The PDK used here is IHP SG13G2 with a modified .lib file: the timing, capacitance and power values were changed, while the .lef, .gds and wire RC files are unchanged. All results below are for the modified .lib, and differ from what the original PDK gives.

File: src/rtl/cpu_selftest_pkg.sv
`default_nettype none
// ============================================================================
// Module   : cpu_selftest_pkg
// Purpose  : Shared types and constants for the CPU self-test sequencer:
//            sequencer state encoding, check-kind codes and HOLD length.
// Ports    : none (package)
// Revision : 1.0 - initial release
// ============================================================================
package cpu_selftest_pkg;

    typedef enum logic [2:0] {
        IDLE  = 3'd0,
        LOAD  = 3'd1,
        HOLD  = 3'd2,
        RUN   = 3'd3,
        CHECK = 3'd4,
        DONE  = 3'd5
    } state_t;

    localparam logic CHECK_REG   = 1'b0;
    localparam logic CHECK_MEM   = 1'b1;
    localparam int   HOLD_CYCLES = 2;

    // States in which a test sequence is in flight and start is ignored.
    function automatic logic state_is_busy(input state_t s);
        return (s == LOAD) || (s == HOLD) || (s == RUN) || (s == CHECK);
    endfunction

endpackage
`default_nettype wire

File: src/rtl/cpu_selftest_if.sv
`default_nettype none
// ============================================================================
// Module   : cpu_selftest_if
// Purpose  : Bus bundle between the self-test sequencer and its environment:
//            program ROM read, instruction-memory write port, check-table
//            read and the combinational debug read ports of the CPU.
// Modports : master - sequencer side (drives addresses / write port)
//            slave  - environment side (returns ROM, table and debug data)
// Revision : 1.0 - initial release
// ============================================================================
interface cpu_selftest_if #(
    parameter int IMEM_AW = 8,
    parameter int CHK_W   = 4
);
    logic [IMEM_AW-1:0] prog_index;
    logic [31:0]        prog_word;
    logic               imem_we;
    logic [IMEM_AW-1:0] imem_waddr;
    logic [31:0]        imem_wdata;
    logic [CHK_W-1:0]   chk_index;
    logic               chk_kind;
    logic [31:0]        chk_addr;
    logic [31:0]        chk_expected;
    logic [4:0]         dbg_reg_addr;
    logic [31:0]        dbg_reg_data;
    logic [31:0]        dbg_mem_addr;
    logic [31:0]        dbg_mem_data;

    modport master (
        output prog_index, imem_we, imem_waddr, imem_wdata,
               chk_index, dbg_reg_addr, dbg_mem_addr,
        input  prog_word, chk_kind, chk_addr, chk_expected,
               dbg_reg_data, dbg_mem_data
    );

    modport slave (
        input  prog_index, imem_we, imem_waddr, imem_wdata,
               chk_index, dbg_reg_addr, dbg_mem_addr,
        output prog_word, chk_kind, chk_addr, chk_expected,
               dbg_reg_data, dbg_mem_data
    );
endinterface
`default_nettype wire

File: src/rtl/selftest_checker.sv
`default_nettype none
// ============================================================================
// Module   : selftest_checker
// Purpose  : Compares one observed value per valid cycle against its expected
//            value; keeps a saturating mismatch count and captures the index
//            and observed value of the first mismatch.
// Ports    : clock, reset_n      - clock / async active-low reset
//            clear               - synchronous clear of all results
//            valid, index        - compare strobe and check-table index
//            expected, observed  - values under comparison
//            mismatch            - combinational compare result this cycle
//            fail_count, first_fail_index, first_fail_observed - results
// Revision : 1.0 - initial release
// ============================================================================
module selftest_checker
    import cpu_selftest_pkg::*;
#(
    parameter int CHK_W      = 4,
    parameter int NUM_CHECKS = 4
) (
    input  wire logic             clock,
    input  wire logic             reset_n,
    input  wire logic             clear,
    input  wire logic             valid,
    input  wire logic [CHK_W-1:0] index,
    input  wire logic [31:0]      expected,
    input  wire logic [31:0]      observed,
    output logic                  mismatch,
    output logic [CHK_W:0]        fail_count,
    output logic [CHK_W-1:0]      first_fail_index,
    output logic [31:0]           first_fail_observed
);

    localparam logic [CHK_W:0] c_fail_max = (CHK_W+1)'(NUM_CHECKS);
    localparam logic [CHK_W:0] c_one      = (CHK_W+1)'(1);

    logic [CHK_W:0]   r_fail_count;
    logic [CHK_W-1:0] r_first_idx;
    logic [31:0]      r_first_obs;

    assign mismatch = valid && (observed != expected);

    always_ff @(posedge clock or negedge reset_n) begin
        if (!reset_n) begin
            r_fail_count <= '0;
            r_first_idx  <= '0;
            r_first_obs  <= '0;
        end else if (clear) begin
            r_fail_count <= '0;
            r_first_idx  <= '0;
            r_first_obs  <= '0;
        end else if (mismatch) begin
            if (r_fail_count != c_fail_max) begin
                r_fail_count <= r_fail_count + c_one;
            end
            // A zero count means no earlier mismatch in this run.
            if (r_fail_count == '0) begin
                r_first_idx <= index;
                r_first_obs <= observed;
            end
        end
    end

    assign fail_count          = r_fail_count;
    assign first_fail_index    = r_first_idx;
    assign first_fail_observed = r_first_obs;

endmodule
`default_nettype wire

File: src/rtl/cpu_selftest.sv
`default_nettype none
// ============================================================================
// Module   : cpu_selftest
// Purpose  : On-FPGA self-test sequencer for the MIPS core. Per start it
//            loads a program into instruction memory with the CPU in reset,
//            releases the CPU for RUN_CYCLES cycles, freezes it, then walks
//            the expected-value table through the debug read ports.
// Ports    : clock, reset_n  - clock / async active-low reset
//            start           - one-cycle request (IDLE or DONE only)
//            bus             - ROM / imem write / check table / debug reads
//            cpu_reset       - active-high reset to the CPU
//            busy, done, pass, fail_count, first_fail_index,
//            first_fail_observed - status and results
// Revision : 1.0 - initial release
// ============================================================================
module cpu_selftest
    import cpu_selftest_pkg::*;
#(
    parameter int NUM_INSTR  = 16,
    parameter int NUM_CHECKS = 4,
    parameter int RUN_CYCLES = 32,
    parameter int IMEM_AW    = 8,
    parameter int CHK_W      = 4
) (
    input  wire logic        clock,
    input  wire logic        reset_n,
    input  wire logic        start,
    cpu_selftest_if.master   bus,
    output logic             cpu_reset,
    output logic             busy,
    output logic             done,
    output logic             pass,
    output logic [CHK_W:0]   fail_count,
    output logic [CHK_W-1:0] first_fail_index,
    output logic [31:0]      first_fail_observed
);

    localparam int                 c_cnt_w      = $clog2(RUN_CYCLES + HOLD_CYCLES + 1);
    localparam logic [c_cnt_w-1:0] c_hold_last  = c_cnt_w'(HOLD_CYCLES - 1);
    localparam logic [c_cnt_w-1:0] c_run_last   = c_cnt_w'(RUN_CYCLES - 1);
    localparam logic [IMEM_AW-1:0] c_last_instr = IMEM_AW'(NUM_INSTR - 1);
    localparam logic [CHK_W-1:0]   c_last_check = CHK_W'(NUM_CHECKS - 1);

    state_t               r_state;
    state_t               w_next;
    logic [IMEM_AW-1:0]   r_load_idx;
    logic [c_cnt_w-1:0]   r_cnt;
    logic [CHK_W-1:0]     r_chk_idx;
    logic                 r_cpu_reset;
    logic                 r_busy;
    logic                 r_imem_we;
    logic                 r_done;
    logic                 r_pass;
    logic                 w_cpu_reset_nxt;
    logic                 w_busy_nxt;
    logic                 w_imem_we_nxt;
    logic                 w_done_nxt;
    logic                 w_start_ok;
    logic                 w_check_valid;
    logic                 w_mismatch;
    logic [31:0]          w_observed;

    assign w_start_ok    = start && ((r_state == IDLE) || (r_state == DONE));
    assign w_check_valid = (r_state == CHECK);

    // ---------------- state register (plus registered outputs/counters) ----
    always_ff @(posedge clock or negedge reset_n) begin
        if (!reset_n) begin
            r_state     <= IDLE;
            r_load_idx  <= '0;
            r_cnt       <= '0;
            r_chk_idx   <= '0;
            r_cpu_reset <= 1'b1;
            r_busy      <= 1'b0;
            r_imem_we   <= 1'b0;
            r_done      <= 1'b0;
            r_pass      <= 1'b0;
        end else begin
            r_state     <= w_next;
            r_cpu_reset <= w_cpu_reset_nxt;
            r_busy      <= w_busy_nxt;
            r_imem_we   <= w_imem_we_nxt;
            r_done      <= w_done_nxt;
            // Counters run while their state persists and restart at zero on
            // every state change, so each phase begins with index 0.
            r_load_idx  <= (r_state == LOAD && w_next == LOAD) ? r_load_idx + 1'b1 : '0;
            r_cnt       <= ((r_state == HOLD || r_state == RUN) && w_next == r_state)
                           ? r_cnt + 1'b1 : '0;
            r_chk_idx   <= (r_state == CHECK && w_next == CHECK) ? r_chk_idx + 1'b1 : '0;
            // The last compare lands on the same edge as DONE entry, so the
            // verdict folds in this cycle's mismatch rather than waiting.
            if (w_start_ok) begin
                r_pass <= 1'b0;
            end else if (r_state == CHECK && w_next == DONE) begin
                r_pass <= (fail_count == '0) && !w_mismatch;
            end
        end
    end

    // ---------------- next-state logic -------------------------------------
    always_comb begin
        w_next = r_state;
        case (r_state)
            IDLE, DONE: if (start)                      w_next = LOAD;
            LOAD:       if (r_load_idx == c_last_instr) w_next = HOLD;
            HOLD:       if (r_cnt == c_hold_last)       w_next = RUN;
            RUN:        if (r_cnt == c_run_last)        w_next = CHECK;
            CHECK:      if (r_chk_idx == c_last_check)  w_next = DONE;
            default:                                    w_next = IDLE;
        endcase
    end

    // ---------------- output logic (decoded from next state) ---------------
    always_comb begin
        w_cpu_reset_nxt = (w_next != RUN);
        w_busy_nxt      = state_is_busy(w_next);
        w_imem_we_nxt   = (w_next == LOAD);
        w_done_nxt      = (w_next == DONE);
    end

    // ---------------- bus mux paths ----------------------------------------
    assign bus.prog_index   = r_load_idx;
    assign bus.imem_we      = r_imem_we;
    assign bus.imem_waddr   = r_load_idx;
    assign bus.imem_wdata   = r_imem_we ? bus.prog_word : '0;
    assign bus.chk_index    = r_chk_idx;
    assign bus.dbg_reg_addr = (w_check_valid && bus.chk_kind == CHECK_REG) ? bus.chk_addr[4:0] : '0;
    assign bus.dbg_mem_addr = (w_check_valid && bus.chk_kind == CHECK_MEM) ? bus.chk_addr : '0;
    assign w_observed       = (bus.chk_kind == CHECK_MEM) ? bus.dbg_mem_data : bus.dbg_reg_data;

    selftest_checker #(
        .CHK_W      (CHK_W),
        .NUM_CHECKS (NUM_CHECKS)
    ) u_checker (
        .clock               (clock),
        .reset_n             (reset_n),
        .clear               (w_start_ok),
        .valid               (w_check_valid),
        .index               (r_chk_idx),
        .expected            (bus.chk_expected),
        .observed            (w_observed),
        .mismatch            (w_mismatch),
        .fail_count          (fail_count),
        .first_fail_index    (first_fail_index),
        .first_fail_observed (first_fail_observed)
    );

    assign cpu_reset = r_cpu_reset;
    assign busy      = r_busy;
    assign done      = r_done;
    assign pass      = r_pass;

endmodule
`default_nettype wire

File: src/flat_wrapper.sv
// flat-port wrapper written by rule: the top's interface ports become plain ports
module cpu_selftest_flat import cpu_selftest_pkg::*;
#(
    parameter int NUM_INSTR  = 16,
    parameter int NUM_CHECKS = 4,
    parameter int RUN_CYCLES = 32,
    parameter int IMEM_AW    = 8,
    parameter int CHK_W      = 4
)
  (clock, reset_n, start, cpu_reset, busy, done, pass, fail_count, first_fail_index, first_fail_observed, bus_prog_index, bus_imem_we, bus_imem_waddr, bus_imem_wdata, bus_chk_index, bus_dbg_reg_addr, bus_dbg_mem_addr, bus_prog_word, bus_chk_kind, bus_chk_addr, bus_chk_expected, bus_dbg_reg_data, bus_dbg_mem_data);
  cpu_selftest_if #(.IMEM_AW(IMEM_AW), .CHK_W(CHK_W)) bus_i ();
  input  wire logic clock;
  input  wire logic reset_n;
  input  wire logic start;
  output logic cpu_reset;
  output logic busy;
  output logic done;
  output logic pass;
  output logic [CHK_W:0] fail_count;
  output logic [CHK_W-1:0] first_fail_index;
  output logic [31:0] first_fail_observed;
  output wire logic [$bits(bus_i.prog_index)-1:0] bus_prog_index;
  output wire logic [$bits(bus_i.imem_we)-1:0] bus_imem_we;
  output wire logic [$bits(bus_i.imem_waddr)-1:0] bus_imem_waddr;
  output wire logic [$bits(bus_i.imem_wdata)-1:0] bus_imem_wdata;
  output wire logic [$bits(bus_i.chk_index)-1:0] bus_chk_index;
  output wire logic [$bits(bus_i.dbg_reg_addr)-1:0] bus_dbg_reg_addr;
  output wire logic [$bits(bus_i.dbg_mem_addr)-1:0] bus_dbg_mem_addr;
  input wire logic [$bits(bus_i.prog_word)-1:0] bus_prog_word;
  input wire logic [$bits(bus_i.chk_kind)-1:0] bus_chk_kind;
  input wire logic [$bits(bus_i.chk_addr)-1:0] bus_chk_addr;
  input wire logic [$bits(bus_i.chk_expected)-1:0] bus_chk_expected;
  input wire logic [$bits(bus_i.dbg_reg_data)-1:0] bus_dbg_reg_data;
  input wire logic [$bits(bus_i.dbg_mem_data)-1:0] bus_dbg_mem_data;
  assign bus_prog_index = bus_i.prog_index;
  assign bus_imem_we = bus_i.imem_we;
  assign bus_imem_waddr = bus_i.imem_waddr;
  assign bus_imem_wdata = bus_i.imem_wdata;
  assign bus_chk_index = bus_i.chk_index;
  assign bus_dbg_reg_addr = bus_i.dbg_reg_addr;
  assign bus_dbg_mem_addr = bus_i.dbg_mem_addr;
  assign bus_i.prog_word = bus_prog_word;
  assign bus_i.chk_kind = bus_chk_kind;
  assign bus_i.chk_addr = bus_chk_addr;
  assign bus_i.chk_expected = bus_chk_expected;
  assign bus_i.dbg_reg_data = bus_dbg_reg_data;
  assign bus_i.dbg_mem_data = bus_dbg_mem_data;
  cpu_selftest #(.NUM_INSTR(NUM_INSTR), .NUM_CHECKS(NUM_CHECKS), .RUN_CYCLES(RUN_CYCLES), .IMEM_AW(IMEM_AW), .CHK_W(CHK_W)) u_core (.clock(clock), .reset_n(reset_n), .start(start), .bus(bus_i), .cpu_reset(cpu_reset), .busy(busy), .done(done), .pass(pass), .fail_count(fail_count), .first_fail_index(first_fail_index), .first_fail_observed(first_fail_observed));
endmodule
File: config.mk
export PLATFORM = ihp-sg13g2
export DESIGN_NAME = cpu_selftest_flat
export DESIGN_NICKNAME = d
export VERILOG_FILES = /design/src/rtl/cpu_selftest_pkg.sv /design/src/rtl/cpu_selftest_if.sv /design/src/rtl/selftest_checker.sv /design/src/rtl/cpu_selftest.sv /design/src/flat_wrapper.sv
export SDC_FILE = /design/constraint.sdc
export NUM_CORES = 1
export LEC_CHECK = 0
export ABC_AREA = 1
export BUFFER_PORTS_ARGS = -buffer_cell sg13g2_buf_2
export CAP_MARGIN = 5
export CELL_PAD_IN_SITES_DETAIL_PLACEMENT = 1
export CELL_PAD_IN_SITES_GLOBAL_PLACEMENT = 1
export CORE_AREA = 24 24 187 190
export DETAILED_ROUTE_END_ITERATION = 10
export DIE_AREA = 0 0 211 214
export LIB_FILES = /design/modified/sg13g2_stdcell_typ_1p20V_25C.lib
export PLACE_DENSITY_LB_ADDON = 0.1
export SYNTH_ARGS = -nofsm -noshare
export SYNTH_HDL_FRONTEND = slang
export SYNTH_SLANG_ARGS = --single-unit
File: constraint.sdc
create_clock -name clock -period 1.5 [get_ports clock]
set_clock_uncertainty 0.15 [all_clocks]
set_input_delay 0.3 -clock clock [delete_from_list [all_inputs] [get_ports clock]]
set_output_delay 0.3 -clock clock [all_outputs]
set_load 0.03 [all_outputs]
File: ihp-sg13g2_excerpts/config.mk
# Excerpt of ihp-sg13g2/config.mk
# The design's config.mk overrides what is set with ?=.
export DONT_USE_CELLS += \
sg13g2_lgcp_1 \
sg13g2_sighold \
sg13g2_slgcp_1 \
sg13g2_dfrbp_2
export IO_PLACER_V ?= Metal2
export IO_PLACER_H ?= Metal3
export MIN_ROUTING_LAYER    ?= Metal2
export MAX_ROUTING_LAYER    ?= Metal5
File: ihp-sg13g2_excerpts/tech.lef
# Excerpt of ihp-sg13g2/lef/sg13g2_tech.lef
LAYER Metal1
  TYPE ROUTING ;
  DIRECTION HORIZONTAL ;
  PITCH 0.42 ;
  WIDTH 0.16 ;
END Metal1
LAYER Metal2
  TYPE ROUTING ;
  DIRECTION VERTICAL ;
  PITCH 0.48 ;
  WIDTH 0.20 ;
END Metal2
LAYER Metal3
  TYPE ROUTING ;
  DIRECTION HORIZONTAL ;
  PITCH 0.42 ;
  WIDTH 0.20 ;
END Metal3
LAYER Metal4
  TYPE ROUTING ;
  DIRECTION VERTICAL ;
  PITCH 0.48 ;
  WIDTH 0.20 ;
END Metal4
LAYER Metal5
  TYPE ROUTING ;
  DIRECTION HORIZONTAL ;
  PITCH 0.42 ;
  WIDTH 0.20 ;
END Metal5
# Excerpt of ihp-sg13g2/lef/sg13g2_stdcell.lef
SITE CoreSite
  CLASS CORE ;
  SIZE 0.48 BY 3.78 ;
END CoreSite
File: ihp-sg13g2_excerpts/setRC.tcl
# Excerpt of ihp-sg13g2/setRC.tcl
# kohm/um and pF/um, for estimates until the routed wires are extracted.
set_layer_rc -layer Metal2 -resistance 2.53519E-03 -capacitance 1.69121E-04
set_layer_rc -layer Metal3 -resistance 1.54329E-03 -capacitance 1.82832E-04
set_layer_rc -layer Metal4 -resistance 6.31424E-04 -capacitance 1.66454E-04
set_layer_rc -layer Metal5 -resistance 6.84051E-04 -capacitance 8.57431E-05
set_wire_rc -signal -resistance 2.07259E-03 -capacitance 1.73072E-04
set_wire_rc -clock -resistance 2.48603E-03 -capacitance 1.44812E-04
File: ihp-sg13g2_excerpts/modified/cells.lib
/* modified .lib: these are not the original PDK's values */
/* An excerpt, not the whole library; the values are the modified ones that the flow read. Cells:
   for some kinds of gate, the type with the most instances after synthesis of the first run. Some
   cells of the worst setup path after layout of the first run are included. Some of that path's
   arcs have their delay table, with only the index points near the path's slews and loads. The
   other tables are samples, cut to their first index points. Other cells, attributes and tables are
   omitted. */
/* /design/modified/sg13g2_stdcell_typ_1p20V_25C.lib (modified) */
library (sg13g2_stdcell_typ_1p20V_25C) {
  delay_model : table_lookup;
  capacitive_load_unit (1,pf);
  leakage_power_unit : "1pW";
  time_unit : "1ns";
  voltage_unit : "1V";
  nom_voltage : 1.2;
  power_lut_template (POWER_7x7ds1) {
    variable_1 : input_transition_time;
    variable_2 : total_output_net_capacitance;
  }
  lu_table_template (TIMING_DELAY_7x7ds1) {
    variable_1 : input_net_transition;
    variable_2 : total_output_net_capacitance;
  }
  power_lut_template (passive_POWER_7x1ds1) {
    variable_1 : input_transition_time;
  }
  cell (sg13g2_a21oi_1) {
    area : 9.072;
    cell_leakage_power : 114.477;
    pin (Y) {
      direction : "output";
      function : "!((A1*A2)+B1)";
      timing () {
        related_pin : "A1";
        timing_sense : negative_unate;
        timing_type : combinational;
        cell_rise (TIMING_DELAY_7x7ds1) {
          index_1 ("0.0186, 0.0966");
          index_2 ("0.001, 0.0234");
          values ( \
            "0.0394046, 0.150111", \
            "0.0610242, 0.177376" \
          );
        }
      }
    }
    pin (A1) {
      direction : "input";
      capacitance : 0.00286322;
    }
    pin (A2) {
      direction : "input";
      capacitance : 0.00289702;
    }
    pin (B1) {
      direction : "input";
      capacitance : 0.00273438;
    }
  }
  cell (sg13g2_and2_1) {
    area : 9.072;
    cell_leakage_power : 122.473;
    pin (X) {
      direction : "output";
      function : "(A*B)";
      timing () {
        related_pin : "A";
        timing_sense : positive_unate;
        timing_type : combinational;
        cell_rise (TIMING_DELAY_7x7ds1) {
          index_1 ("0.0186, 0.0966, 0.174");
          index_2 ("0.001, 0.0234, 0.039");
          values ( \
            "0.0590048, 0.120223, 0.159119", \
            "0.0876536, 0.149738, 0.188566", \
            "0.106454, 0.169274, 0.208303" \
          );
        }
      }
    }
    pin (A) {
      direction : "input";
      capacitance : 0.00294937;
    }
    pin (B) {
      direction : "input";
      capacitance : 0.0029419;
    }
  }
  cell (sg13g2_buf_1) {
    area : 7.2576;
    cell_leakage_power : 87.1504;
    pin (X) {
      direction : "output";
      function : "A";
    }
    pin (A) {
      direction : "input";
      capacitance : 0.00235393;
    }
  }
  cell (sg13g2_buf_16) {
    area : 45.36;
    pin (X) {
      direction : "output";
      function : "A";
      timing () {
        related_pin : "A";
        timing_sense : positive_unate;
        timing_type : combinational;
        cell_fall (TIMING_DELAY_7x7ds1) {
          index_1 ("0.0186, 0.0966, 0.174");
          index_2 ("0.001, 0.3744");
          values ( \
            "0.0618604, 0.126969", \
            "0.0981539, 0.16453", \
            "0.122251, 0.190629" \
          );
        }
      }
    }
    pin (A) {
      direction : "input";
      capacitance : 0.0177319;
    }
  }
  cell (sg13g2_dfrbpq_1) {
    area : 48.9888;
    cell_leakage_power : 454.359;
    pin (Q) {
      direction : "output";
      function : "IQ";
    }
    pin (CLK) {
      direction : "input";
      capacitance : 0.00310204;
      internal_power () {
        rise_power (passive_POWER_7x1ds1) {
          index_1 ("0.0186, 0.0966, 0.174");
          values ( \
            "0.0123724, 0.0119398, 0.0119693" \
          );
        }
      }
    }
    pin (D) {
      direction : "input";
      capacitance : 0.00158997;
    }
    pin (RESET_B) {
      direction : "input";
      capacitance : 0.00569706;
    }
    ff (IQ,IQN) {
      clear : "RESET_B'";
      clocked_on : "CLK";
      next_state : "D";
    }
  }
  cell (sg13g2_dfrbpq_2) {
    area : 50.8032;
    pin (Q) {
      direction : "output";
      function : "IQ";
      timing () {
        related_pin : "CLK";
        timing_sense : non_unate;
        timing_type : rising_edge;
        cell_fall (TIMING_DELAY_7x7ds1) {
          index_1 ("0.0186, 0.0966");
          index_2 ("0.001, 0.0468, 0.078");
          values ( \
            "0.186812, 0.256669, 0.295935", \
            "0.228898, 0.298675, 0.337984" \
          );
        }
      }
    }
    pin (CLK) {
      direction : "input";
      capacitance : 0.00311255;
    }
    pin (D) {
      direction : "input";
      capacitance : 0.00159407;
    }
    pin (RESET_B) {
      direction : "input";
      capacitance : 0.00574641;
    }
    ff (IQ,IQN) {
      clear : "RESET_B'";
      clocked_on : "CLK";
      next_state : "D";
    }
  }
  cell (sg13g2_inv_1) {
    area : 5.4432;
    cell_leakage_power : 86.9444;
    pin (Y) {
      direction : "output";
      function : "!(A)";
      internal_power () {
        related_pin : "A";
        rise_power (POWER_7x7ds1) {
          index_1 ("0.0186, 0.0966");
          index_2 ("0.001, 0.0234, 0.039");
          values ( \
            "0.00227756, 0.0029288, 0.00291984", \
            "0.00227688, 0.00256628, 0.00268126" \
          );
        }
      }
    }
    pin (A) {
      direction : "input";
      capacitance : 0.00375636;
    }
  }
  cell (sg13g2_inv_2) {
    area : 7.2576;
    pin (Y) {
      direction : "output";
      function : "!(A)";
      timing () {
        related_pin : "A";
        timing_sense : negative_unate;
        timing_type : combinational;
        cell_rise (TIMING_DELAY_7x7ds1) {
          index_1 ("0.0186, 0.0966");
          index_2 ("0.001, 0.0468");
          values ( \
            "0.0119808, 0.0564824", \
            "0.0225545, 0.0848997" \
          );
        }
      }
    }
    pin (A) {
      direction : "input";
      capacitance : 0.00743409;
    }
  }
  cell (sg13g2_nand2_1) {
    area : 7.2576;
    cell_leakage_power : 87.7452;
    pin (Y) {
      direction : "output";
      function : "!(A*B)";
      internal_power () {
        related_pin : "B";
        rise_power (POWER_7x7ds1) {
          index_1 ("0.0186, 0.0966");
          index_2 ("0.001, 0.0234");
          values ( \
            "0.00264705, 0.00284726", \
            "0.00244003, 0.00266253" \
          );
        }
      }
    }
    pin (A) {
      direction : "input";
      capacitance : 0.00331882;
    }
    pin (B) {
      direction : "input";
      capacitance : 0.00342484;
    }
  }
  cell (sg13g2_nand2_2) {
    area : 10.8864;
    pin (Y) {
      direction : "output";
      function : "!(A*B)";
      timing () {
        related_pin : "B";
        timing_sense : negative_unate;
        timing_type : combinational;
        cell_fall (TIMING_DELAY_7x7ds1) {
          index_1 ("0.0186, 0.0966");
          index_2 ("0.001, 0.0468");
          values ( \
            "0.0264964, 0.105216", \
            "0.0453108, 0.134421" \
          );
        }
      }
    }
    pin (A) {
      direction : "input";
      capacitance : 0.00643036;
    }
    pin (B) {
      direction : "input";
      capacitance : 0.0065701;
    }
  }
  cell (sg13g2_nor2_1) {
    area : 7.2576;
    cell_leakage_power : 127.702;
    pin (Y) {
      direction : "output";
      function : "!(A+B)";
    }
    pin (A) {
      direction : "input";
      capacitance : 0.00264539;
    }
    pin (B) {
      direction : "input";
      capacitance : 0.00253958;
    }
  }
  cell (sg13g2_nor2_2) {
    area : 10.8864;
    pin (Y) {
      direction : "output";
      function : "!(A+B)";
      timing () {
        related_pin : "B";
        timing_sense : negative_unate;
        timing_type : combinational;
        cell_rise (TIMING_DELAY_7x7ds1) {
          index_1 ("0.0186, 0.0966, 0.174");
          index_2 ("0.001, 0.0234, 0.039");
          values ( \
            "0.0288866, 0.092365, 0.134827", \
            "0.047974, 0.123915, 0.16733", \
            "0.0577958, 0.1503, 0.197555" \
          );
        }
      }
    }
    pin (A) {
      direction : "input";
      capacitance : 0.00504889;
    }
    pin (B) {
      direction : "input";
      capacitance : 0.00487576;
    }
  }
  cell (sg13g2_o21ai_1) {
    area : 9.072;
    cell_leakage_power : 168.431;
    pin (Y) {
      direction : "output";
      function : "!((A1+A2)*B1)";
      timing () {
        related_pin : "A1";
        timing_sense : negative_unate;
        timing_type : combinational;
        cell_rise (TIMING_DELAY_7x7ds1) {
          index_1 ("0.0186, 0.0966");
          index_2 ("0.001, 0.0234, 0.039");
          values ( \
            "0.0614942, 0.205737, 0.304505", \
            "0.0877204, 0.235549, 0.334578" \
          );
        }
      }
    }
    pin (A1) {
      direction : "input";
      capacitance : 0.00340527;
    }
    pin (A2) {
      direction : "input";
      capacitance : 0.00337401;
    }
    pin (B1) {
      direction : "input";
      capacitance : 0.00324173;
    }
  }
  cell (sg13g2_or2_1) {
    area : 9.072;
    cell_leakage_power : 124.087;
    pin (X) {
      direction : "output";
      function : "(A+B)";
      timing () {
        related_pin : "A";
        timing_sense : positive_unate;
        timing_type : combinational;
        cell_rise (TIMING_DELAY_7x7ds1) {
          index_1 ("0.0186, 0.0966, 0.174");
          index_2 ("0.001, 0.0234");
          values ( \
            "0.0366384, 0.0795216", \
            "0.0607948, 0.104018", \
            "0.0763731, 0.120162" \
          );
        }
      }
    }
    pin (A) {
      direction : "input";
      capacitance : 0.00251812;
    }
    pin (B) {
      direction : "input";
      capacitance : 0.00234306;
    }
  }
  cell (sg13g2_xnor2_1) {
    area : 14.5152;
    cell_leakage_power : 175.29;
    pin (Y) {
      direction : "output";
      function : "!(A^B)";
      timing () {
        related_pin : "A";
        timing_sense : non_unate;
        timing_type : combinational;
        cell_rise (TIMING_DELAY_7x7ds1) {
          index_1 ("0.0186, 0.0966, 0.174");
          index_2 ("0.001, 0.0234");
          values ( \
            "0.041885, 0.14354", \
            "0.0630921, 0.168309", \
            "0.0762663, 0.189703" \
          );
        }
      }
    }
    pin (A) {
      direction : "input";
      capacitance : 0.00607153;
    }
    pin (B) {
      direction : "input";
      capacitance : 0.00549537;
    }
  }
}
(results with the modified .lib)
Use of the excerpt's cells after synthesis of the first run.
Cells by type: nand2_1 (number 144, area 1045.1 sq um); nand2_2 (number 123, area 1339.0 sq um); dfrbpq_1 (number 67, area 3282.2 sq um); inv_1 (number 65, area 353.8 sq um); nor2_1 (number 40, area 290.3 sq um); xnor2_1 (number 21, area 304.8 sq um); buf_1 (number 21, area 152.4 sq um); buf_16 (number 13, area 589.7 sq um); nor2_2 (number 12, area 130.6 sq um); a21oi_1 (number 10, area 90.7 sq um); o21ai_1 (number 4, area 36.3 sq um); or2_1 (number 3, area 27.2 sq um); and2_1 (number 1, area 9.1 sq um); other types (17) (number 125, area 1224.7 sq um); total (number 649, area 8876.0 sq um).

Cell delays on the worst setup path of the routed design of the first run. With extracted wires. A load is pins plus wire; the timer also models wire resistance, so a delay can differ from the table's value at that load.

Kind: reg2out. Clock arrival at the launching flip-flop: 0.2928 ns.

Arc by arc: dfrbpq_2 (timing arc CLK -> Q, edge in and out rise -> fall, input wire delay 0.0000 ns, input transition 0.0273 ns, load 0.0149 pF, arc delay 0.2126 ns, output arrival 0.5054 ns); inv_2 (timing arc A -> Y, edge in and out fall -> rise, input wire delay 0.0003 ns, input transition 0.0402 ns, load 0.0127 pF, arc delay 0.0275 ns, output arrival 0.5332 ns); nand2_2 (timing arc B -> Y, edge in and out rise -> fall, input wire delay 0.0002 ns, input transition 0.0239 ns, load 0.0096 pF, arc delay 0.0427 ns, output arrival 0.5760 ns); nor2_2 (timing arc B -> Y, edge in and out fall -> rise, input wire delay 0.0001 ns, input transition 0.0318 ns, load 0.0263 pF, arc delay 0.1054 ns, output arrival 0.6815 ns); nand2_2 (timing arc A -> Y, edge in and out rise -> fall, input wire delay 0.0007 ns, input transition 0.1142 ns, load 0.0241 pF, arc delay 0.0908 ns, output arrival 0.7730 ns); buf_8 (timing arc A -> X, edge in and out fall -> fall, input wire delay 0.0002 ns, input transition 0.0750 ns, load 0.0277 pF, arc delay 0.0974 ns, output arrival 0.8706 ns); buf_16 (timing arc A -> X, edge in and out fall -> fall, input wire delay 0.0001 ns, input transition 0.0266 ns, load 0.0521 pF, arc delay 0.0742 ns, output arrival 0.9450 ns); nor2_2 (timing arc B -> Y, edge in and out fall -> rise, input wire delay 0.0010 ns, input transition 0.0249 ns, load 0.0229 pF, arc delay 0.0930 ns, output arrival 1.0390 ns); buf_8 (timing arc A -> X, edge in and out rise -> rise, input wire delay 0.0008 ns, input transition 0.1017 ns, load 0.0416 pF, arc delay 0.1085 ns, output arrival 1.1483 ns).

Arrival time: 1.1503 ns. Required time: 1.0500 ns. Setup slack: -0.1003 ns.

(results with the modified .lib)
==> out/qor.csv, run 1 <==
metric,value,unit
outcome,finished with violations,
violations,"max-fanout violations, negative setup slack",
ys_seq_area_share,37.0,%
cts_tree,built,
vias,5216,
synth_area_per_cell,13.7,um2
grt.overflow.total,0,
hold_path.class,primary input to flip-flop,
routedWlPerCell,30.9,um
grt_pass1_wl,44.3,mm
pin_count,299,
post-route-util,52.0,%
grt_max_degree,17,
power_frac_comb,10.1,%
mostFrequentLayoutCell,buf_2,
detailed_place_hpwl,26.9,mm
vias_per_cell,4.97,
busiest_layer,Metal2,
yosysWarningCount,1,
final_cell_mix,"buf_2, nand2_1, nand2_2",
fin_tns_setup,-1.93,ns
start_util,33.6,%
netlist_area,0.00888,mm2
grt_pass1_vias,5744,
min_period_over_period,107,%
hold_violations,0,
layout-area-overhead-vs-synth,55.0,%
place.gp.congestion,0.655,
endpoint_kind,primary output,
clk_path_buf_depth,2,
drt-total-wl,32.5,mm
tightest_slew,0.251,ns
cap_violations,0,
setup_ws,-0.100,ns
drv_slew,0,
seq_power_share,40.9,%
clkLatencyLatePin,0.29,ns
rsz0062_at_grt,yes,
holdWs,0.101,ns
ys_types,30,
cts_max_level,4,
layout.nets,1203,
p_sw,0.974,mW
synth-seq-cells,67,
internal_power,5.56,mW
p_leak,1140,nW
grt.total_usage,8.94,%
port_buffers,298,
metal4_usage,0.0884,%
clockPowerShare,49.0,%
power-per-cell-area,475,mW/mm2
place_area,0.0119,mm2
rr_worst_depth,9,
cts_hold_buf,0,
cp_max_fo,8,
drt_iter0_drc,193,
syn-num-nets,813,
setup_viol,35,
min_path_cells,5,
rows,43,
required,1.05,ns
tap_cells,0,
fp.dieArea,0.0452,mm2
crit_arrival,1.15,ns
grtUsagemetal3,16.4,%
max-vdd-ir-drop,9.09,mV
clock-sinks,67,
fmax,0.625,GHz
grt_antenna_before_repair,0,
final_area,0.0138,mm2
switching_share,14.9,%
drive_gt1_share,53.0,%
cp-start-kind,flip-flop,
antenna_cells,0,
finalCriticalPeriod,1.60,ns
die_h,214,um
drv_fanout,1,
cts_made_buffers,17,
first_pass_iters,4,
metal2_usage,19.6,%
root_buffer,buf_8,
antenna_left,0,
die_w,211,um
drc,0,
synthCells,649,
p_total,6.54,mW
worstSetupPathType,flip-flop to primary output,
relSlewSlack,90.0,%
core,0.0264,mm2
clk_pin_slew,0.03,ns
==> final timing paths <==
kind                                                                     start                                              endpoint  slack [ns]
min in group asynchronous                                              reset_n            u_core.u_checker.fail_count[4]$_DFFE_PN0P_        0.14
max                                                u_core.r_state[0]$_DFF_PN0_                                   bus_dbg_mem_addr[3]       -0.10
min reg2reg                u_core.u_checker.first_fail_observed[2]$_DFFE_PN0P_   u_core.u_checker.first_fail_observed[2]$_DFFE_PN0P_        0.15
min                                                        bus_dbg_reg_data[6]   u_core.u_checker.first_fail_observed[6]$_DFFE_PN0P_        0.10
max reg2reg                         u_core.u_checker.fail_count[0]$_DFFE_PN0P_  u_core.u_checker.first_fail_observed[21]$_DFFE_PN0P_        0.10
max in group asynchronous                                              reset_n  u_core.u_checker.first_fail_observed[12]$_DFFE_PN0P_        0.62
==> final cells by class <==
cell class / count / area (um2)
flip-flops and latches: 67 / 3290
fillers: 1934 / 12700
inverters: 67 / 410
clock inverters: 13 / 70.8
multi-input cells: 478 / 4570
repair buffers: 408 / 4670
clock buffers: 17 / 749
==> routing by layer <==
metal / wire length [um] / vias up
Metal4: 304 / 0
Metal5: 0 / -
Metal2: 16000 / 2346
Metal1: - / 2830
Metal3: 16100 / 40
==> registers in the layout, summed over array words and instances (netlist names) <==
name	count
u_core.bus.chk_index	4
u_core.bus.imem_waddr	8
u_core.bus.imem_we	1
u_core.busy	1
u_core.cpu_reset	1
u_core.done	1
u_core.pass	1
u_core.r_cnt	6
u_core.r_state	3
u_core.u_checker.fail_count	5
u_core.u_checker.first_fail_index	4
u_core.u_checker.first_fail_observed	32
==> power by group through the flow <==
stage | clock network (mW) | registers [mW] | logic, mW
6_report | 3.20 | 2.68 | 0.659
3_5_place_dp | 0 | 2.70 | 0.625
2_1_floorplan | 0 | 2.70 | 0.293
4_1_cts | 3.24 | 2.68 | 0.633
3_3_place_gp | 0 | 2.70 | 0.613
5_1_grt | 3.32 | 2.68 | 0.704
==> cells in the mapped netlist <==
| cell type | n | area share, % |
|---|---|---|
| inv_16 | 1 | 0.39 |
| nand3b_1 | 2 | 0.29 |
| xor2_1 | 1 | 0.16 |
| and2_1 | 1 | 0.10 |
| xnor2_1 | 21 | 3.4 |
| nor2b_1 | 28 | 2.9 |
| nand2_2 | 123 | 15 |
| nor2b_2 | 1 | 0.14 |
| nor3_1 | 16 | 1.6 |
| buf_4 | 1 | 0.16 |
| inv_1 | 65 | 4.0 |
| a22oi_1 | 1 | 0.12 |
| a21o_1 | 1 | 0.14 |
| or2_1 | 3 | 0.31 |
| a221oi_1 | 1 | 0.16 |
| nor4_1 | 2 | 0.25 |
| nor2_2 | 12 | 1.5 |
| nor2_1 | 40 | 3.3 |
| nand2b_2 | 1 | 0.16 |
| buf_16 | 13 | 6.6 |
| nand3_1 | 59 | 6.0 |
| buf_1 | 21 | 1.7 |
| inv_8 | 1 | 0.20 |
| nand2b_1 | 7 | 0.72 |
| buf_8 | 1 | 0.27 |
| nand2_1 | 144 | 12 |
| dfrbpq_1 | 67 | 37 |
| a21oi_1 | 10 | 1.0 |
| o21ai_1 | 4 | 0.41 |
| buf_2 | 1 | 0.10 |
==> critical path: stages (launching register included) <==
cell and delay [ns]:
dfrbpq_2 0.21, inv_2 0.03, nand2_2 0.04, nor2_2 0.11
nand2_2 0.09, buf_8 0.10, buf_16 0.07, nor2_2 0.09
buf_8 0.11
==> stage by stage <==
step           setup WS [ns]  cells
2_1_floorplan         0.0710    649
3_3_place_gp          -0.221   1009
3_5_place_dp          -0.285   1009
4_1_cts              -0.0917   1045
5_1_grt               -0.184   1050
6_report              -0.100   1050
==> timing repair <==
| action | 4_1_cts | 5_1_grt |
|---|---|---|
| setup endpoints to repair | 44 | 94 |
| setup buffers | 6 | 5 |
| resized for setup | 61 | 86 |
| pin swaps | 2 | 7 |
==> cells by family after synthesis <==
kind of cell	count (synthesis)	synth area share, %
DFF	67	37.0
and+or+nand+nor	439	44.1
xor gates and xnor gates	22	3.60
AOI/OAI and AO/OA	17	1.86
buffers and inverters	104	13.5
No activity file was read; power rests on OpenSTA's default activity.
==> run 2, diff against run 1 <==
- TNS_END_PERCENT: not set -> 30
(results with the modified .lib)
==> run 2 against run 1 <==
Net effect: the flow still finishes with violations (max-fanout violations, negative setup slack); global-route usage unchanged; sequential share of layout area up 0.23 points; sequential power about the same; via count about the same; critical path type unchanged; largest power group unchanged.
==> out/qor.csv, run 2 (same netlist as run 1, synthesis figures left out) <==
metric,value,unit,change
largest_reg_flops,32,,unchanged
setup_ws,-0.106,ns,-0.00546 ns
grt_max_degree,17,,unchanged
first_pass_iters,4,,unchanged
endpoint_kind,primary output,,
final_area,0.0136,mm2,-0.95%
clk_path_buf_depth,2,,unchanged
hold_violations,0,,unchanged
antenna_left,0,,unchanged
outcome,finished with violations,,
grt.total_usage,8.94,%,unchanged
layout.nets,1200,,-0.25%
setup_viol,36,,+2.9%
port_buffers,298,,unchanged
fin_tns_setup,-1.79,ns,+0.137 ns
multiInputGateArea,0.00454,mm2,-0.71%
die_w,211,um,unchanged
pin_count,299,,unchanged
cp-start-kind,flip-flop,,
drv_fanout,1,,unchanged
vias_per_cell,4.98,,+0.27%
fmax,0.623,GHz,-0.34%
p_total,6.52,mW,-0.29%
post-route-util,51.5,%,-0.49 points
cp_max_fo,8,,unchanged
tightest_slew,0.252,ns,+0.00113 ns
cts_tree,built,,
violations,"max-fanout violations, negative setup slack",,
crit_arrival,1.16,ns,about the same
relSlewSlack,89.9,%,about the same
max-vdd-ir-drop,8.79,mV,-3.3%
routedWlPerCell,30.8,um,-0.29%
root_buffer,buf_8,,
worstSetupPathType,flip-flop to primary output,,
grt_pass1_vias,5744,,unchanged
antenna_cells,0,,unchanged
slowest_delay,0.21,ns,about the same
cts_hold_buf,0,,unchanged
start_util,33.6,%,unchanged
clkLatencyLatePin,0.29,ns,about the same
finalCriticalPeriod,1.61,ns,+0.00546 ns
grt.overflow.total,0,,unchanged
fp.dieArea,0.0452,mm2,unchanged
rows,43,,unchanged
register_area,0.00329,mm2,unchanged
final_cell_mix,"buf_2, nand2_1, nand2_2",,
fillers,1928,,-0.31%
min_path_cells,5,,unchanged
slowest_stage,dfrbpq_2,,
clk_pin_slew,0.03,ns,about the same
min_period_over_period,107,%,+0.36 points
layout-area-overhead-vs-synth,53.6,%,
drc,0,,unchanged
grt_pass1_wl,44.3,mm,unchanged
vias,5215,,-0.019%
die_h,214,um,unchanged
grt_antenna_before_repair,0,,unchanged
cts_made_buffers,17,,unchanged
required,1.05,ns,about the same
drt-total-wl,32.3,mm,-0.57%
clock-sinks,67,,unchanged
drv_slew,0,,unchanged
drt_iter0_drc,183,,-5.2%
place_area,0.0119,mm2,unchanged
cap_violations,0,,unchanged
tap_cells,0,,unchanged
drive_gt1_share,52.0,%,-0.99 points
rr_worst_depth,9,,unchanged
place.gp.congestion,0.655,,unchanged
hold_path.class,primary input to flip-flop,,
path_cells,inv_2 > nand2_2 > nor2_2 > nand2_2 > buf_8 > buf_16 > nor2b_2 > buf_8,,
p_leak,1160,nW,+1.2%
power-per-cell-area,478,mW/mm2,+0.66%
rsz0062_at_grt,yes,,
detailed_place_hpwl,26.9,mm,unchanged
cts_max_level,4,,unchanged
core,0.0264,mm2,unchanged
mostFrequentLayoutCell,buf_2,,
==> run 2: cell types whose count changed in the layout (fill, tap and decap cells not counted), sizes merged <==
| cell | before | now |
|---|---|---|
| buf | 425 | 422 |
==> run 2: path summary, 6_finish.rpt <==
kind	slack, ns	start	endpoint
worst max-delay path	-0.11	u_core.r_state[0]$_DFF_PN0_	bus_dbg_mem_addr[16]
worst min-delay path	0.1	bus_dbg_reg_data[6]	u_core.u_checker.first_fail_observed[6]$_DFFE_PN0P_
worst max register to register	0.12	u_core.u_checker.fail_count[0]$_DFFE_PN0P_	u_core.u_checker.first_fail_observed[21]$_DFFE_PN0P_
worst min register to register	0.15	u_core.u_checker.first_fail_observed[2]$_DFFE_PN0P_	u_core.u_checker.first_fail_observed[2]$_DFFE_PN0P_
max in group asynchronous	0.62	reset_n	u_core.u_checker.first_fail_observed[12]$_DFFE_PN0P_
min in group asynchronous	0.14	reset_n	u_core.u_checker.fail_count[4]$_DFFE_PN0P_
==> run 2: critical path, delay by kind of cell (launching register included) <==
family / cells / cell delay [ns]
buf+inv: 4 / 0.32
flops: 1 / 0.21
simple gates: 4 / 0.33
==> run 2: routing by layer <==
metal	track usage, %	wire length (um)	vias up
Metal5	0	61	-
Metal2	19.6	15900	2346
Metal4	0.0884	246	2
Metal3	16.4	16000	42
Metal1	-	-	2825
==> run 2: layout make-up <==
| class | instances | share of cell area (%) |
|---|---|---|
| clock inverters | 13 | 0.519 |
| repair buffers | 405 | 33.6 |
| clock buffers | 17 | 5.50 |
| inverters | 67 | 3.01 |
| flip-flops and latches | 67 | 24.1 |
| multi-input cells | 478 | 33.3 |
==> run 2: power by group <==
part / total [mW] / switching (mW) / internal, mW
clock: 3.20 / 0.716 / 2.48
sequential: 2.68 / 0 / 2.68
combinational: 0.645 / 0.249 / 0.396
==> run 2: timing repair <==
action,4_1_cts,5_1_grt
setup buffers,6,2
endpoints found under the setup margin,44,94
pin swaps,2,3
gates resized for setup,61,67
==> run 2: per-stage QoR <==
step / worst slack [ns] / hold slack [ns] / cells
after detailed placement: -0.285 / 0.140 / 1009
final: -0.106 / 0.0991 / 1047
after global routing: -0.185 / 0.0925 / 1047
after CTS: -0.0917 / 0.0911 / 1045
after floorplan: 0.0710 / 0.137 / 649
after global placement: -0.221 / 0.138 / 1009
==> run 3, diff against run 2 <==
- REMOVE_ABC_BUFFERS: not set -> 1
(results with the modified .lib)
==> run 3 against run 2 <==
Net effect: the run still ends with max-fanout violations, negative setup slack unresolved; hold slack better by 0.0084 ns; sequential power about the same; setup slack improved by 0.025 ns; combinational power is 3.4% lower; utilization down 1.2 points; die area is the same; cell count grew 0.38%; global-route usage fell by 0.28 points; critical path type unchanged; largest power group unchanged.
==> out/qor.csv, run 3 (same netlist as run 1, synthesis figures left out) <==
metric,value,unit,change
outcome,finished with violations,,
violations,"max-fanout violations, negative setup slack",,
drc,0,,unchanged
grt_pass1_wl,43.2,mm,-2.4%
antenna_left,0,,unchanged
port_buffers,298,,unchanged
power_frac_comb,9.6,%,-0.3 points
drive_gt1_share,50.2,%,-1.7 points
place.gp.congestion,0.637,,-2.8%
pin_count,299,,unchanged
internal_power,5.54,mW,-0.20%
tightest_slew,0.246,ns,-0.00595 ns
place_inst,1009,,unchanged
die_w,211,um,unchanged
grt_pass1_vias,5633,,-1.9%
crit_arrival,1.13,ns,-0.03 ns
grt.total_usage,8.67,%,-0.28 points
fmax,0.632,GHz,+1.6%
finalCriticalPeriod,1.58,ns,-0.0247 ns
drt_iter0_drc,216,,+18%
p_leak,1170,nW,+1.6%
post-route-util,50.3,%,-1.2 points
largest_reg_flops,32,,unchanged
clock-sinks,67,,unchanged
drt-total-wl,30.9,mm,-4.2%
fin_tns_setup,-0.825,ns,+0.969 ns
clk_pin_slew,0.03,ns,about the same
grt.overflow.total,0,,unchanged
worstSetupPathType,flip-flop to primary output,,
drv_fanout,1,,unchanged
max-vdd-ir-drop,6.21,mV,-29%
p_sw,0.955,mW,-0.98%
cts_made_buffers,17,,unchanged
grt_max_degree,17,,unchanged
cp-start-kind,flip-flop,,
switching_share,14.7,%,-0.098 points
cap_violations,0,,unchanged
clockPowerShare,49.2,%,+0.2 points
start_util,33.6,%,unchanged
routedWlPerCell,29.4,um,-4.6%
min_period_over_period,105,%,-1.6 points
antenna_cells,0,,unchanged
hold_violations,0,,unchanged
first_pass_iters,4,,unchanged
stdcell_count,1051,,+0.38%
power-per-cell-area,488,mW/mm2,+2.1%
hold_path.class,primary input to asynchronous set/reset pin,,
p_total,6.50,mW,-0.32%
setup_ws,-0.0811,ns,+0.0247 ns
clk_path_buf_depth,2,,unchanged
cts_hold_buf,0,,unchanged
rr_worst_depth,11,,+2
fp.dieArea,0.0452,mm2,unchanged
mostFrequentLayoutCell,buf_2,,
core,0.0264,mm2,unchanged
tap_cells,0,,unchanged
setup_viol,26,,-28%
final_cell_mix,"buf_2, nand2_1, nand2_2",,
endpoint_kind,primary output,,
vias_per_cell,4.94,,-0.90%
rsz0062_at_grt,yes,,
cts_tree,built,,
rows,43,,unchanged
seq_power_share,41.2,%,about the same
root_buffer,buf_8,,
cp_max_fo,5,,-3
required,1.05,ns,about the same
drv_slew,0,,unchanged
vias,5188,,-0.52%
grt_antenna_before_repair,0,,unchanged
detailed_place_hpwl,26.3,mm,-2.0%
holdWs,0.107,ns,+0.00841 ns
layout-area-overhead-vs-synth,49.9,%,
layout.nets,1204,,+0.33%
relSlewSlack,90.2,%,+0.24 points
clkLatencyLatePin,0.30,ns,about the same
cts_max_level,4,,unchanged
die_h,214,um,unchanged
[run 3: what timing repair did]
item | 4_1_cts | 5_1_grt
pin swaps | 3 | 3
setup buffers | 8 | 4
endpoints found under the setup margin | 45 | 89
resized for setup | 31 | 65
[run 3: metrics by stage]
stage | setup WS, ns | cell area [um2]
2_1_floorplan | -0.483 | 8090
3_3_place_gp | -0.243 | 11900
3_5_place_dp | -0.246 | 11900
4_1_cts | -0.0789 | 12900
5_1_grt | -0.172 | 13300
6_report | -0.0811 | 13300
[run 3: path summary, 6_finish.rpt]
check | end | slack, ns | from
setup / recovery | bus_dbg_mem_addr[6] | -0.08 | u_core.r_state[1]$_DFF_PN0_
hold / removal | u_core.r_state[1]$_DFF_PN0_ | 0.11 | reset_n
setup reg to reg | u_core.r_cnt[2]$_DFF_PN0_ | 0.12 | u_core.r_state[1]$_DFF_PN0_
hold reg to reg | u_core.u_checker.first_fail_observed[23]$_DFFE_PN0P_ | 0.15 | u_core.u_checker.first_fail_observed[23]$_DFFE_PN0P_
max in group asynchronous | u_core.u_checker.first_fail_index[2]$_DFFE_PN0P_ | 0.72 | reset_n
min in group clock | u_core.u_checker.first_fail_observed[10]$_DFFE_PN0P_ | 0.12 | bus_dbg_reg_data[10]
[run 3: final cells by class]
cell class	count	area (um2)
multi-input combinational	478	4490
fill	1951	13100
sequential	67	3290
timing repair buffer	409	4310
clock buffer	17	749
clock inverter	13	70.8
inverter	67	410
[run 3: routing by layer]
metal / routed length, um / track usage, % / vias up / share of wire (%)
Metal3: 14900 / 15.1 / 32 / 48
Metal2: 15800 / 20.0 / 2334 / 51
Metal4: 205 / 0 / 0 / 0.66
Metal1: - / - / 2822 / -
Metal5: 0 / 0 / - / 0
[run 3: worst max-delay path, cell delays in order, from the launching register on]
cell,delay [ns]
dfrbpq_2,0.21
inv_2,0.03
nand2_2,0.04
nor2_2,0.11
nand2_2,0.07
buf_8,0.10
buf_8,0.08
nor2b_1,0.08
buf_4,0.13
[run 3: power by group through the flow]
stage / combinational [mW] / sequential (mW) / clock [mW]
after floorplan: 0.224 / 2.70 / 0
after global placement: 0.597 / 2.70 / 0
after detailed placement: 0.609 / 2.70 / 0
after CTS: 0.612 / 2.68 / 3.24
after global routing: 0.667 / 2.67 / 3.32
final: 0.623 / 2.68 / 3.20
